## src/rtl/sync_fifo_param_pkg.sv

```systemverilog
// Shared definitions for the parametrised synchronous FIFO.
package sync_fifo_param_pkg;

  localparam int unsigned DEFAULT_DATA_W = 4;
  localparam int unsigned DEFAULT_DEPTH  = 4;

  // Accepted-operation encoding {push_ok, pop_ok} used by the occupancy update.
  typedef enum logic [1:0] {
    OP_IDLE = 2'b00,
    OP_POP  = 2'b01,
    OP_PUSH = 2'b10,
    OP_BOTH = 2'b11
  } fifo_op_e;

  // Ceiling log2; clog2(1) = 0, clog2(5) = 3.
  function automatic int unsigned clog2(input int unsigned n);
    int unsigned r;
    r = 0;
    for (int unsigned i = 0; i < 32; i++) begin
      if ((64'd1 << i) < 64'(n)) r = i + 1;
    end
    return r;
  endfunction

endpackage

```

## src/rtl/sync_fifo_param_if.sv

```systemverilog
// Producer/consumer handshake bundle for sync_fifo_param.
interface sync_fifo_param_if
  import sync_fifo_param_pkg::*;
#(
  parameter int unsigned DATA_W = DEFAULT_DATA_W,
  parameter int unsigned DEPTH  = DEFAULT_DEPTH
);

  localparam int unsigned CNT_W = clog2(DEPTH + 1);

  logic [DATA_W-1:0] data_in;
  logic              push;
  logic              pop;
  logic              clr_err;
  logic [DATA_W-1:0] data_out;
  logic              fifo_empty;
  logic              fifo_full;
  logic              almost_empty;
  logic              almost_full;
  logic [CNT_W-1:0]  count;
  logic              overflow;
  logic              underflow;

  // Client side: drives requests, observes status.
  modport master (
    output data_in, push, pop, clr_err,
    input  data_out, fifo_empty, fifo_full, almost_empty, almost_full,
           count, overflow, underflow
  );

  // FIFO side.
  modport slave (
    input  data_in, push, pop, clr_err,
    output data_out, fifo_empty, fifo_full, almost_empty, almost_full,
           count, overflow, underflow
  );

endinterface

```

## src/rtl/sync_fifo_param_wrap_ptr.sv

```systemverilog
// DEPTH-modulo pointer: counts 0..DEPTH-1 and wraps by explicit compare.
module sync_fifo_param_wrap_ptr
  import sync_fifo_param_pkg::*;
#(
  parameter int unsigned DEPTH = DEFAULT_DEPTH,
  localparam int unsigned PTR_W = clog2(DEPTH)
) (
  input  logic             clk,
  input  logic             reset,
  input  logic             inc_i,
  output logic [PTR_W-1:0] ptr_o
);

  logic [PTR_W-1:0] ptr_q;
  logic [PTR_W-1:0] ptr_d;

  // Next pointer: hold, or advance with wrap at DEPTH-1.
  always_comb begin
    ptr_d = ptr_q;
    if (inc_i) begin
      if (ptr_q == PTR_W'(DEPTH - 1)) ptr_d = '0;
      else                            ptr_d = ptr_q + PTR_W'(1);
    end
  end

  // Pointer register with synchronous reset.
  always_ff @(posedge clk) begin
    if (reset) ptr_q <= '0;
    else       ptr_q <= ptr_d;
  end

  assign ptr_o = ptr_q;

endmodule

```

## src/rtl/sync_fifo_param.sv

```systemverilog
// Single-clock circular FIFO with show-ahead read, occupancy count,
// almost-full/empty thresholds and sticky overflow/underflow flags.
module sync_fifo_param
  import sync_fifo_param_pkg::*;
#(
  parameter int unsigned DATA_W   = DEFAULT_DATA_W,
  parameter int unsigned DEPTH    = DEFAULT_DEPTH,
  parameter int unsigned AF_LEVEL = DEPTH - 1,
  parameter int unsigned AE_LEVEL = 1
) (
  input  logic              clk,
  input  logic              reset,
  sync_fifo_param_if.slave  bus
);

  localparam int unsigned CNT_W = clog2(DEPTH + 1);
  localparam int unsigned PTR_W = clog2(DEPTH);

  // Elaboration-time parameter sanity.
  if (DATA_W < 1) begin : g_bad_data_w
    $error("sync_fifo_param: DATA_W must be >= 1");
  end
  if (DEPTH < 2) begin : g_bad_depth
    $error("sync_fifo_param: DEPTH must be >= 2");
  end

  logic [DATA_W-1:0] mem_q [DEPTH];

  logic [PTR_W-1:0] wr_ptr;
  logic [PTR_W-1:0] rd_ptr;

  logic [CNT_W-1:0] count_q;
  logic [CNT_W-1:0] count_d;
  logic             empty_q,     empty_d;
  logic             full_q,      full_d;
  logic             aempty_q,    aempty_d;
  logic             afull_q,     afull_d;
  logic             overflow_q,  overflow_d;
  logic             underflow_q, underflow_d;

  logic     push_ok;
  logic     pop_ok;
  fifo_op_e op;

  // Accept decisions, next occupancy and next-state status flags.
  always_comb begin
    push_ok     = bus.push & (~full_q | bus.pop);
    pop_ok      = bus.pop & ~empty_q;
    op          = fifo_op_e'({push_ok, pop_ok});
    count_d     = count_q;
    case (op)
      OP_PUSH: count_d = count_q + CNT_W'(1);
      OP_POP:  count_d = count_q - CNT_W'(1);
      default: count_d = count_q;
    endcase
    empty_d     = (count_d == '0);
    full_d      = (count_d == CNT_W'(DEPTH));
    aempty_d    = (count_d <= CNT_W'(AE_LEVEL));
    afull_d     = (count_d >= CNT_W'(AF_LEVEL));
    // A new error event in the clearing cycle keeps the flag set.
    overflow_d  = (overflow_q & ~bus.clr_err) | (bus.push & full_q & ~bus.pop);
    underflow_d = (underflow_q & ~bus.clr_err) | (bus.pop & empty_q);
  end

  // Write and read pointers.
  sync_fifo_param_wrap_ptr #(.DEPTH(DEPTH)) u_wr_ptr (
    .clk   (clk),
    .reset (reset),
    .inc_i (push_ok),
    .ptr_o (wr_ptr)
  );

  sync_fifo_param_wrap_ptr #(.DEPTH(DEPTH)) u_rd_ptr (
    .clk   (clk),
    .reset (reset),
    .inc_i (pop_ok),
    .ptr_o (rd_ptr)
  );

  // Storage write; contents survive reset, but reset blocks a same-cycle push.
  always_ff @(posedge clk) begin
    if (!reset && push_ok) mem_q[wr_ptr] <= bus.data_in;
  end

  // Occupancy and status registers.
  always_ff @(posedge clk) begin
    if (reset) begin
      count_q     <= '0;
      empty_q     <= 1'b1;
      full_q      <= 1'b0;
      aempty_q    <= 1'b1;
      afull_q     <= (AF_LEVEL == 0);
      overflow_q  <= 1'b0;
      underflow_q <= 1'b0;
    end else begin
      count_q     <= count_d;
      empty_q     <= empty_d;
      full_q      <= full_d;
      aempty_q    <= aempty_d;
      afull_q     <= afull_d;
      overflow_q  <= overflow_d;
      underflow_q <= underflow_d;
    end
  end

  // Show-ahead head word straight from storage; status from registers.
  assign bus.data_out     = mem_q[rd_ptr];
  assign bus.count        = count_q;
  assign bus.fifo_empty   = empty_q;
  assign bus.fifo_full    = full_q;
  assign bus.almost_empty = aempty_q;
  assign bus.almost_full  = afull_q;
  assign bus.overflow     = overflow_q;
  assign bus.underflow    = underflow_q;

endmodule
```

## src/flat_wrapper.sv

```systemverilog
// flat-port wrapper written by rule: the top's interface ports become plain ports
module sync_fifo_param_flat import sync_fifo_param_pkg::*;
#(
  parameter int unsigned DATA_W   = DEFAULT_DATA_W,
  parameter int unsigned DEPTH    = DEFAULT_DEPTH,
  parameter int unsigned AF_LEVEL = DEPTH - 1,
  parameter int unsigned AE_LEVEL = 1
)
  (clk, reset, bus_data_in, bus_push, bus_pop, bus_clr_err, bus_data_out, bus_fifo_empty, bus_fifo_full, bus_almost_empty, bus_almost_full, bus_count, bus_overflow, bus_underflow);
  sync_fifo_param_if #(.DATA_W(DATA_W), .DEPTH(DEPTH)) bus_i ();
  input  logic clk;
  input  logic reset;
  input wire logic [$bits(bus_i.data_in)-1:0] bus_data_in;
  input wire logic [$bits(bus_i.push)-1:0] bus_push;
  input wire logic [$bits(bus_i.pop)-1:0] bus_pop;
  input wire logic [$bits(bus_i.clr_err)-1:0] bus_clr_err;
  output wire logic [$bits(bus_i.data_out)-1:0] bus_data_out;
  output wire logic [$bits(bus_i.fifo_empty)-1:0] bus_fifo_empty;
  output wire logic [$bits(bus_i.fifo_full)-1:0] bus_fifo_full;
  output wire logic [$bits(bus_i.almost_empty)-1:0] bus_almost_empty;
  output wire logic [$bits(bus_i.almost_full)-1:0] bus_almost_full;
  output wire logic [$bits(bus_i.count)-1:0] bus_count;
  output wire logic [$bits(bus_i.overflow)-1:0] bus_overflow;
  output wire logic [$bits(bus_i.underflow)-1:0] bus_underflow;
  assign bus_i.data_in = bus_data_in;
  assign bus_i.push = bus_push;
  assign bus_i.pop = bus_pop;
  assign bus_i.clr_err = bus_clr_err;
  assign bus_data_out = bus_i.data_out;
  assign bus_fifo_empty = bus_i.fifo_empty;
  assign bus_fifo_full = bus_i.fifo_full;
  assign bus_almost_empty = bus_i.almost_empty;
  assign bus_almost_full = bus_i.almost_full;
  assign bus_count = bus_i.count;
  assign bus_overflow = bus_i.overflow;
  assign bus_underflow = bus_i.underflow;
  sync_fifo_param #(.DATA_W(DATA_W), .DEPTH(DEPTH), .AF_LEVEL(AF_LEVEL), .AE_LEVEL(AE_LEVEL)) u_core (.clk(clk), .reset(reset), .bus(bus_i));
endmodule
```

## config.mk

```make
export PLATFORM = ihp-sg13g2
export DESIGN_NAME = sync_fifo_param_flat
export DESIGN_NICKNAME = d
export VERILOG_FILES = /design/src/rtl/sync_fifo_param_pkg.sv /design/src/rtl/sync_fifo_param_if.sv /design/src/rtl/sync_fifo_param_wrap_ptr.sv /design/src/rtl/sync_fifo_param.sv /design/src/flat_wrapper.sv
export SDC_FILE = /design/constraint.sdc
export NUM_CORES = 1
export LEC_CHECK = 0
export ABC_CLOCK_PERIOD_IN_PS = 800
export BUFFER_PORTS_ARGS = -buffer_cell sg13g2_buf_2
export CORE_UTILIZATION = 44
export CTS_CLUSTER_DIAMETER = 60
export DETAILED_ROUTE_END_ITERATION = 7
export PLACE_DENSITY = 0.68
export SKIP_CTS_REPAIR_TIMING = 1
export SYNTH_ARGS = -nofsm -noshare
export SYNTH_HDL_FRONTEND = slang
export SYNTH_HIERARCHICAL = 1
export SYNTH_SLANG_ARGS = --single-unit
```

## constraint.sdc

```tcl
create_clock -name clk -period 0.8 [get_ports clk]
set_input_delay 0.04 -clock clk [delete_from_list [all_inputs] [get_ports clk]]
set_output_delay 0.04 -clock clk [all_outputs]
set_load 0.01 [all_outputs]
```

=== Yosys cells after proc, flatten, opt, wreduce, memory -nomap -nowiden ===
Memory sizes are Yosys's and may differ from the RTL's. A register that Yosys moved wholly into a read port is not among the register bits.
Index checks and enable logic that the tools add are counted.

* Equality and inequality tests: 5
* Add/sub/neg operators: 4
* Magnitude comparators: 2
* Reduce and logical (&&, ||, !) cells: 3
* Bitwise operators: 14
* Mux-type cells: 7

{| class="wikitable"
|+ Operators with widths
! kind !! number
|-
| $mux W2 || 4
|-
| $and A1 B1 Y1 || 7
|-
| $eq A2 B2 Y1 const B || 3
|-
| $pmux W3 S2 || 1
|-
| $add A2 B1 Y2 const B || 2
|-
| $not A1 Y1 || 4
|-
| $add A3 B1 Y3 const B || 1
|-
| $eq A3 B3 Y1 const B || 1
|-
| $ge A3 B2 Y1 const B || 1
|-
| $le A3 B1 Y1 const B || 1
|-
| $logic_not A3 Y1 || 1
|-
| $or A1 B1 Y1 || 3
|-
| $sub A3 B1 Y3 const B || 1
|-
| $eq A2 B1 Y1 const B || 1
|-
| $mux W1 || 2
|-
| $logic_and A1 B1 Y1 || 1
|-
| $logic_not A1 Y1 || 1
|}

* Register bits after elaboration: 13
* Output and inout port bits: 13
* Memories: 1
* Word-level logic and storage cells: 45
* Input port bits: 9
* RAM bits: 16

{| class="wikitable"
|+ Memory list
! memory !! words !! bits a word !! rd ports !! clocked after memory_dff !! write ports !! line !! text
|-
| u_core.mem_q || 4 || 4 || 1 || 1 || 1 || sync_fifo_param.sv:27 || <nowiki>logic [DATA_W-1:0] mem_q [DEPTH];</nowiki>
|}

=== Depth between registers and ports, before layout ===
Gate-level depths: netlist of run 1.

* Depth after elaboration: 6
* Gate-level depth with buffers: 6
* Gate-level depth less buffers: 5

=== Cells and area by module ===
The synthesis of run 1 kept the hierarchy.

{| class="wikitable"
|+ By module, submodules not included
! module !! area an instance (µm²) !! instances !! seq. area each (µm²) !! cells each
|-
| sync_fifo_param || 2347.8 || 1 || 1224.7 || 105
|-
| sync_fifo_param_wrap_ptr || 172.4 || 2 || 98.0 || 9
|}

=== Worst setup path after synthesis of run 1 ===
Ideal clock, no wire load.

* Path kind: flip-flop to flip-flop
* Start: register u_core.count_q[0], in the netlist u_core/bus.count[0]
* End: register u_core.empty_q, in the netlist u_core/bus.fifo_empty
* Library setup time: 124 ps
* Arrival: 768 ps
* Clock period less this slack: 892 ps
* Path buffers: 1
* Required time: 676 ps
* Path slack: -92 ps
* Stages on the path, launching flop included: 7
* Cells stage by stage: dfrbpq_1 > buf_4 > nand3_1 > a21oi_2 > a21o_2 > xor2_1 > o21ai_1

* Cells in the longest elaborated chain, start to end: 3
* Elaborated cells on any way between the ends: 4
* Those cells by class: add/sub (2); mux (1); reduce/logical (1)

{| class="wikitable"
|+ Ends and longest elaborated chain
! element !! line !! text
|-
| start: declaration || sync_fifo_param.sv:32 || <nowiki>logic [CNT_W-1:0] count_q;</nowiki>
|-
| start signal: assignment || sync_fifo_param.sv:96 || <nowiki>count_q <= count_d;</nowiki>
|-
| $sub A3 B1 Y3 / $add A3 B1 Y3 (equally long branches) || sync_fifo_param.sv:53, sync_fifo_param.sv:52 ||
|-
| $pmux W3 S2 (*) || sync_fifo_param.sv:51 || <nowiki>case (op)</nowiki>
|-
| $logic_not A3 Y1 (*) || sync_fifo_param.sv:56 || <nowiki>empty_d = (count_d == '0);</nowiki>
|-
| end signal: assignment || sync_fifo_param.sv:97 || <nowiki>empty_q <= empty_d;</nowiki>
|-
| end: declaration || sync_fifo_param.sv:34 || <nowiki>logic empty_q, empty_d;</nowiki>
|}

Mark *: on every way between the ends. The rest lies on a longest branch, timed or not.
A chain may end at the register's enable or synchronous reset.

=== Final worst setup path of run 1 ===
Same ends and word-level chain as after synthesis.

==> results.ini, run 1 <==
[run_status]
status=complete, but fails checks
failed_checks=setup timing

[critical_path]
r2r_end=u_core/bus.fifo_empty
r2r_start=u_core/bus.count[0]
critPathKind=register to register
reg2reg_slack_ps=-120
reg2reg_depth=5
cp_cell_sequence=buf_2 > xor2_1 > a21o_1 > a221oi_1 > o21ai_1
required_ps=900
max_stage_delay_ps=200
path_max_fanout=4
crit_start=u_core/bus.count[0]
crit_path_start_kind=register
cpMaxStageDelayCell=dfrbpq_2
cp-endpoint=u_core/bus.fifo_empty
cp-end-kind=register
arrival_ps=1020

[clock_network]
cts_tree=done
cts_root_buf=buf_4
cts.sinks=29
clock_latency_ps=220
ctsHtreeMaxLevel=3
cts.path.max_buffers=2
clk_pin_slew_ps=40
cts_buffers=9

[floorplan]
dieArea_um2=12820
start_util_pct=45.80
die_w_um=113.2
placementRows=20
tap_cells=0
core_um2=5879
ios=22
die_h_um=113.2

[detailed_routing]
firstDrtPassIters=4
viasPerCell=5.076
drt-wirelength-per-cell_um=21.08
vias=1066
detail-route-antenna-nets=0
drc=0
wl_um=4427
drtIter0Drc=34

[global_route]
grtUsagemetal4_pct=0
antenna_found_initial=0
grt_max_degree=9
gr-usage-metal2_pct=13.36
grt_pass1_wl_um=7063
groute.usage.overall_pct=5.317
overflow=0
grtUsagemetal3_pct=8.484
grt.busiest_layer=Metal2
grt_pass1_vias=1151

[synthesis]
synth_ff_type=dfrbpq_1
netlist_instances=123
ys_ff_latch=29
ys_warn_count=6
synth_area_um2=2693
synth.lib_cells_used.distinct=31
yosysSeqAreaShare_pct=52.76
syn_area_per_cell_um2=21.89

[place]
hpwlAfterDp_um=3535
gp_congestion=0.4953
portBuffers=21
place_area_um2=3190
dp_cells=193

[sta]
rsz0062_at_grt=true
worst_slack_ps=-116.8
fmax_mhz=1091
fanout_violations=0
worst_slew_pin_slew_ps=207.9
finalHoldViolations=0
setup_tns_ps=-1631
setup-violations-final=26
min_period_over_period_pct=114.6
period_minus_slack_ps=916.8
relSlewSlack_pct=91.71
slew_viol_final=0
clock-skew-final_ps=3.943

[final_layout]
areaGrowthSynthToFinish_pct=27.36
final_core_util_pct=58.33
drive_above_1_share_pct=31.90
fin_nets=215
final_area_um2=3429
fin_cells=210
num_antenna_cells=0

[power]
p_total_uw=4161
pwr_density_cell_nw_per_um2=1213
p_leak_uw=0.1727
peakVddDrop_mv=6.977

[flow_run]
maxCapViolations=0

[hold_path]
min_path_type=primary input to register
whs_path_depth=2

==> layout by cell type, fill, tap and decap left out, types with 2 or more instances in the layout <==
master,count
inv_1,7
dfrbpq_2,7
a21oi_1,4
nor3_1,2
nand2_2,5
tiehi,29
nor2_2,4
nor2b_1,2
xor2_1,3
buf_2,29
nor3_2,3
nor2b_2,3
o21ai_1,3
buf_4,10
nand3_1,2
mux2_1,19
xnor2_1,6
buf_1,23
mux4_1,4
nor2_1,8
nand2_1,3
a221oi_1,2
and2_1,2
a21oi_2,2
dfrbpq_1,22
==> sequential cells by signal, summed over array words and instances, names as in the netlist <==
signal                   count
u_core/u_wr_ptr/ptr_o        2
u_core/u_rd_ptr/ptr_o        2
u_core/bus.underflow         1
u_core/bus.fifo_empty        1
u_core/bus.fifo_full         1
u_core/bus.overflow          1
u_core/mem_q                16
u_core/bus.count             3
u_core/bus.almost_full       1
u_core/bus.almost_empty      1
==> power by group <==
group / total, uW / internal, uW / switching, uW
Clock: 813 / 463 / 350
Combinational: 782 / 456 / 327
Sequential: 2570 / 2420 / 150
Total: 4160 / 3330 / 827
==> worst min path at each step <==
stage                         from                endpoint  slack, ps
finish              bus_data_in[2]      u_core/mem_q[1][2]         30
global route        bus_data_in[2]      u_core/mem_q[1][2]         20
CTS                 bus_data_in[2]      u_core/mem_q[1][2]         30
detailed placement  bus_data_in[2]      u_core/mem_q[2][2]        260
global placement       bus_clr_err    u_core/bus.underflow        250
floorplan                    reset  u_core/bus.almost_full         90
==> kinds of logic (layout without fill, tap and decap cells) <==
family          count (synthesis)  after routing  share of synthesized area (%)
flops                          29             29                          52.76
simple gates                   37             37                          13.21
other cells                     3             29                         0.8086
xor+xnor                        9              9                          4.852
compound gates                 14             14                          5.726
buf+inv                         8             69                          4.178
mux                            23             23                          18.46
==> Yosys cell counts, types with 4 or more instances <==
master / count / share of area, %
dfrbpq_1: 29 / 53
mux2_1: 19 / 13
nor2_1: 9 / 2.4
nand2_1: 6 / 1.6
xnor2_1: 6 / 3.2
a21oi_1: 5 / 1.7
inv_1: 4 / 0.81
mux4_1: 4 / 5.7
nor3_1: 4 / 1.3
==> routing by layer <==
metal,up-vias,wire length (um)
Metal2,459,2497
Metal5,-,0
Metal3,10,1867
Metal1,597,-
Metal4,0,61
==> per-stage QoR <==
stage	hold WS (ps)	worst slack, ps
4_1_cts	27.23	-170.7
3_3_place_gp	252.3	-78.15
3_5_place_dp	259.7	-109.9
6_report	31.93	-116.8
5_1_grt	20.85	-162.7
2_1_floorplan	92.72	-38.24
==> worst max-delay path, delay by kind of cell, from the launching register on <==
kind / cells / cell delay [ps]
xor gates and xnor gates: 1 / 100
DFF: 1 / 200
AOI/OAI and AO/OA: 3 / 420
buffers and inverters: 1 / 90
==> final cells by class <==
cell class	count	area, um^2
Fill cell	310	2449
Sequential cell	29	1433
Multi-Input combinational cell	83	1172
Timing Repair Buffer	50	422.8
Tie cell	29	210.5
Clock buffer	12	152.4
Inverter	4	21.77
Clock inverter	3	16.33
No activity file was read; power rests on OpenSTA's default activity.
==> run 2: changes to the inputs <==
ABC_CLOCK_PERIOD_IN_PS = 1000   (was 800)
PLACE_DENSITY = 0.65   (was 0.68)
clock period = 1 ns   (was 0.8 ns; I/O delays follow)
==> results.ini, run 2 (synthesis gave the netlist of run 1 again) <==
[run_status]
status=finished clean  ; was complete, but fails checks

[final_layout]
fin_cells=193  ; was 210
fin_nets=201  ; was 215
largest_reg_flops=16  ; unchanged
drive_above_1_share_pct=27.46  ; was 31.90%
areaGrowthSynthToFinish_pct=21.63  ; was 27.36%
num_antenna_cells=0  ; unchanged
final_area_um2=3275  ; was 3429 um^2
final_cell_mix=tiehi, dfrbpq_1, buf_2  ; was buf_2, tiehi, buf_1
regMostFlops=u_core/mem_q  ; unchanged
n_fill_cell=320  ; was 310
final_common_cell=tiehi

[place]
gp_congestion=0.5042  ; was 0.4953
place_area_um2=3065  ; was 3190 um^2
post-place-ws_ps=-43.24  ; was -109.9 ps
hpwlAfterDp_um=3212  ; was 3535 um
portBuffers=21  ; unchanged
dp_cells=175  ; was 193

[detailed_routing]
drc=0  ; unchanged
firstDrtPassIters=4  ; unchanged
drt-wirelength-per-cell_um=22.62  ; was 21.08 um
top_layer=Metal4  ; unchanged
vias=1057  ; was 1,066
drtIter0Drc=44  ; was 34
wl_metal4_um=53  ; was 61 um
viasPerCell=5.477  ; was 5.076
wl_metal3_um=1937  ; was 1867 um
wl_um=4366  ; was 4427 um
detail-route-antenna-nets=0  ; unchanged
metal2Wirelength_um=2374  ; was 2497 um

[floorplan]
placementRows=20  ; unchanged
ios=22  ; unchanged
dieArea_um2=12820  ; unchanged
die_w_um=113.2  ; unchanged
start_util_pct=45.80  ; unchanged
core_um2=5879  ; unchanged
tap_cells=0  ; unchanged
die_h_um=113.2  ; unchanged

[sta]
rsz0062_at_grt=true  ; unchanged
clock-skew-final_ps=5.050  ; was 3.943 ps
slew_viol_final=0  ; unchanged
fmax_mhz=1029  ; was 1091 MHz
setup-violations-final=0  ; was 26
finalHoldViolations=0  ; unchanged
worst_slack_ps=27.71  ; was -116.8 ps
worst_slew_pin_slew_ps=238.7  ; was 207.9 ps
period_minus_slack_ps=972.3  ; was 916.8 ps
setup_tns_ps=0  ; was -1631 ps
relSlewSlack_pct=90.48  ; was 91.71%
min_period_over_period_pct=97.23  ; was 114.6%
fanout_violations=0  ; unchanged

[critical_path]
critPathKind=register to register  ; unchanged
max_stage_delay_ps=230  ; was 200 ps
arrival_ps=1040  ; was 1020 ps
required_ps=1070  ; was 900 ps
path_max_fanout=7  ; was 4
cp_cell_sequence=nand2_2 > a21oi_2 > a21o_2 > xnor2_1 > nor3_1  ; was buf_2 > xor2_1 > a21o_1 > a221oi_1 > o21ai_1
cpMaxStageDelayCell=dfrbpq_2  ; unchanged
cp-end-kind=register  ; unchanged
crit_path_start_kind=register  ; unchanged

[flow_run]
maxCapViolations=0  ; unchanged

[clock_network]
clk_pin_slew_ps=40  ; about the same
cts_tree=done  ; unchanged
cts.path.max_buffers=2  ; unchanged
ctsHtreeMaxLevel=3  ; unchanged
cts_root_buf=buf_4  ; unchanged
cts.sinks=29  ; unchanged
cts_buffers=9  ; unchanged
clock_latency_ps=220  ; about the same

[hold_path]
min_path_type=primary input to register  ; unchanged

[global_route]
grt_pass1_wl_um=6832  ; was 7063 um
grt_pass1_vias=1088  ; was 1,151
antenna_found_initial=0  ; unchanged
groute.usage.overall_pct=5.120  ; was 5.317%
grt_max_degree=9  ; unchanged
overflow=0  ; unchanged

[power]
p_sw_uw=657.6  ; was 827.3 uW
seqPwrFrac_pct=63.2  ; was 61.7%
combPwrFrac_pct=17.5  ; was 18.8%
p_leak_uw=0.1793  ; was 0.1727 uW
p_clk_share_pct=19.3  ; was 19.5%
p_total_uw=3261  ; was 4161 uW
pwr_density_cell_nw_per_um2=995.7  ; was 1213 nW/um^2
peakVddDrop_mv=5.372  ; was 6.977 mV
p_sw_share_pct=20.17  ; was 19.88%
p_int_uw=2603  ; was 3334 uW

==> run 2: final timing paths <==
kind                                            start                   end  slack, ps  cells past startpoint
worst max-delay path            u_core/bus.fifo_empty  u_core/bus.fifo_full         30                      5
worst min-delay path                   bus_data_in[0]    u_core/mem_q[3][0]         50                      2
worst max register to register  u_core/bus.fifo_empty  u_core/bus.fifo_full         30                      5
worst min register to register   u_core/bus.underflow  u_core/bus.underflow        320                      2
==> run 2: power by group through the flow <==
stage                     sequential (uW)  combinational, uW  clock (uW)
after floorplan                      2030                405           0
after global placement               2060                542           0
after detailed placement             2070                553           0
after CTS                            2060                558         648
after global routing                 2080                623         704
final                                2060                570         630
==> run 2: area by class of cell <==
type	instances	area, um^2	area share [%]
Tie cell	29	210.5	6.427
Clock inverter	3	16.33	0.4986
Timing Repair Buffer	36	319.3	9.751
Clock buffer	9	130.6	3.989
Sequential cell	29	1428	43.60
Inverter	4	21.77	0.6648
Multi-Input combinational cell	83	1149	35.07
==> run 2: worst max-delay path, delay by kind of cell (launching register included) <==
kind	cells	cell delay [ps]
AOI/OAI and AO/OA	2	220
DFF	1	230
and+or+nand+nor	2	230
xor gates and xnor gates	1	140
==> run 2: per-layer routing <==
layer   up-vias  global-route usage, %
Metal1      561                      -
Metal2      484                  12.72
Metal3       12                  8.283
Metal4        0                      0
Metal5        -                      0
==> run 2: per-stage QoR <==
step / utilization, % / hold slack [ps]
after floorplan: - / 102.7
after global placement: 52.13 / 268.4
after detailed placement: 52.13 / 270.1
after CTS: 54.63 / 35.46
after global routing: 55.71 / 28.59
final: 55.71 / 49.83
==> run 3: changes to the inputs <==
ABC_AREA = 1   (was unset)
PLACE_DENSITY = 0.66   (was 0.65)
==> results.ini, run 3 <==
[detailed_routing]
wl_um=4194  ; was 4366 um
drt-wirelength-per-cell_um=18.31  ; was 22.62 um
detail-route-antenna-nets=0  ; unchanged
viasPerCell=5.140  ; was 5.477
drc=0  ; unchanged
vias=1177  ; was 1,057
drtIter0Drc=75  ; was 44
firstDrtPassIters=4  ; unchanged

[global_route]
grt_max_degree=9  ; unchanged
grt_pass1_wl_um=6494  ; was 6832 um
antenna_found_initial=0  ; unchanged
grt_pass1_vias=1185  ; was 1,088
groute.usage.overall_pct=4.969  ; was 5.120%
overflow=0  ; unchanged

[sta]
worst_slack_ps=1.630  ; was 27.71 ps
min_period_over_period_pct=99.84  ; was 97.23%
fanout_violations=0  ; unchanged
worst_slew_pin_slew_ps=207.3  ; was 238.7 ps
clock-skew-final_ps=2.196  ; was 5.050 ps
period_minus_slack_ps=998.4  ; was 972.3 ps
finalHoldViolations=0  ; unchanged
slew_viol_final=0  ; unchanged
rsz0062_at_grt=true  ; unchanged
setup-violations-final=0  ; unchanged
fmax_mhz=1002  ; was 1029 MHz
relSlewSlack_pct=91.73  ; was 90.48%

[final_layout]
largest_reg_flops=16  ; unchanged
num_antenna_cells=0  ; unchanged
drive_above_1_share_pct=25.76  ; was 27.46%
seqCellArea_um2=1424  ; was 1428 um^2
fin_cells=229  ; was 193
multi_input_area_um2=987.0  ; was 1149 um^2
final_common_cell=nand2_1  ; was tiehi
n_fill_cell=308  ; was 320
final_cell_mix=nand2_1, tiehi, dfrbpq_1  ; was tiehi, dfrbpq_1, buf_2
areaGrowthSynthToFinish_pct=23.76  ; was 21.63%
fin_nets=237  ; was 201
regMostFlops=u_core/mem_q  ; unchanged

[synthesis]
synth_area_um2=2558  ; was 2693 um^2
ys_ff_latch=29  ; unchanged
yosysSeqAreaShare_pct=55.54  ; was 52.76%
netlist_instances=164  ; was 123
synth_top_area_share_pct=55.54  ; was 52.76%
synth.lib_cells_used.distinct=22  ; was 31
synth.top_cells.by_area=dfrbpq_1, nand2_1, o21ai_1  ; was dfrbpq_1, mux2_1, mux4_1
synthTopCellsByCount=nand2_1, dfrbpq_1, inv_1, o21ai_1, nand3_1  ; was dfrbpq_1, mux2_1, nor2_1, nand2_1, xnor2_1
synth_ff_type=dfrbpq_1  ; unchanged
syn_area_per_cell_um2=15.60  ; was 21.89 um^2
ys_warn_count=6  ; unchanged
yosysTopAreaCell=dfrbpq_1  ; unchanged
synthMostInstantiatedCell=nand2_1  ; was dfrbpq_1

[flow_run]
maxCapViolations=0  ; unchanged

[floorplan]
die_w_um=111.3  ; was 113.2 um
tap_cells=0  ; unchanged
start_util_pct=46.97  ; was 45.80%
ios=22  ; unchanged
die_h_um=111.3  ; was 113.2 um
dieArea_um2=12380  ; was 12,820 um^2
core_um2=5447  ; was 5879 um^2
placementRows=19  ; was 20

[critical_path]
crit_path_start_kind=register  ; unchanged
cp-end-kind=register  ; unchanged
r2r_start=u_core/bus.fifo_empty  ; unchanged
path_max_fanout=4  ; was 7
crit_start=u_core/bus.fifo_empty  ; unchanged
required_ps=1100  ; was 1070 ps
arrival_ps=1100  ; was 1040 ps
critPathKind=register to register  ; unchanged

[clock_network]
cts_tree=done  ; unchanged
ctsHtreeMaxLevel=3  ; unchanged
cts_root_buf=buf_4  ; unchanged
cts_buffers=9  ; unchanged
cts.sinks=29  ; unchanged
cts.path.max_buffers=2  ; unchanged
clk_pin_slew_ps=40  ; about the same
clock_latency_ps=220  ; about the same

[place]
portBuffers=21  ; unchanged
post-place-ws_ps=11.21  ; was -43.24 ps
hpwlAfterDp_um=3178  ; was 3212 um
dp_cells=214  ; was 175
gp_congestion=0.4455  ; was 0.5042

[power]
p_leak_uw=0.1564  ; was 0.1793 uW
pwr_density_cell_nw_per_um2=1043  ; was 995.7 nW/um^2
peakVddDrop_mv=19.61  ; was 5.372 mV

[run_status]
status=finished clean  ; unchanged

[hold_path]
min_from=reset  ; was bus_data_in[0]
min_path_type=primary input to register  ; unchanged

[run 3: cell types whose count changed after synthesis, sizes merged, moves of 3 or more]
cell    before  now
a21oi        6   10
a22oi        1    5
inv          4   21
mux2        19    0
mux4         4    0
nand2        8   43
nand2b       1    6
nand3        2   12
nor2        12    6
nor3         5    1
o21ai        3   18
xnor2        6    1
xor2         3    0
[run 3: worst paths after layout]
path	end	slack (ps)	cells after the start
worst min-delay path	u_core/bus.overflow	7	2
worst min register to register	u_core/mem_q[3][2]	290	2
worst max-delay path	u_core/bus.fifo_empty	2	10
worst max register to register	u_core/bus.fifo_empty	2	10
[run 3: power by group]
part	total [uW]	internal [uW]	switching, uW
Combinational	643	290	352
Sequential	2040	1930	105
Clock	621	337	284
Total	3300	2560	742
[run 3: critical path, stage by stage, from the launching register on]
cell and delay [ps]:
dfrbpq_2 190, nor2_2 80, nand2_1 110, nand2_2 60, nand2_2 60, nand2_1 40, nand3_1 120, nand2_2 70
nand2_2 70, nand2_1 50, nor2_2 40
[run 3: area by class of cell]
| cell class | instances | share of cell area, % |
|---|---|---|
| Sequential cell | 29 | 44.99 |
| Tie cell | 29 | 6.648 |
| Multi-Input combinational cell | 108 | 31.17 |
| Clock buffer | 9 | 4.126 |
| Inverter | 21 | 3.897 |
| Timing Repair Buffer | 30 | 8.653 |
| Clock inverter | 3 | 0.5158 |
[run 3: per-stage QoR]
stage	hold WS, ps	util [%]	instance area (um^2)	total power (uW)	TNS [ps]
final	6.746	58.13	3166	3302	0
after global routing	24.30	58.13	3166	3473	-140.1
after CTS	10.16	57.10	3110	3285	-8.609
after detailed placement	238.5	54.40	2963	2657	0
after global placement	239.6	54.40	2963	2641	0
after floorplan	102.7	-	2747	2422	0
[run 3: per-layer routing]
| layer | up-vias | wire [um] | track usage (%) |
|---|---|---|---|
| Metal1 | 648 | - | - |
| Metal3 | 17 | 1806 | 8.124 |
| Metal5 | - | 0 | 0 |
| Metal2 | 512 | 2321 | 12.25 |
| Metal4 | 0 | 65 | 0 |
[run 3: cells by family (layout without fill, tap and decap cells)]
kind of cell    count (synthesis)  count (layout)  synth area share [%]
flops                          29              29                 55.54
xor+xnor                        1               1                0.5674
compound gates                 33              33                 12.26
buf+inv                        24              63                 5.603
other cells                     3              29                0.8511
simple gates                   74              74                 25.18
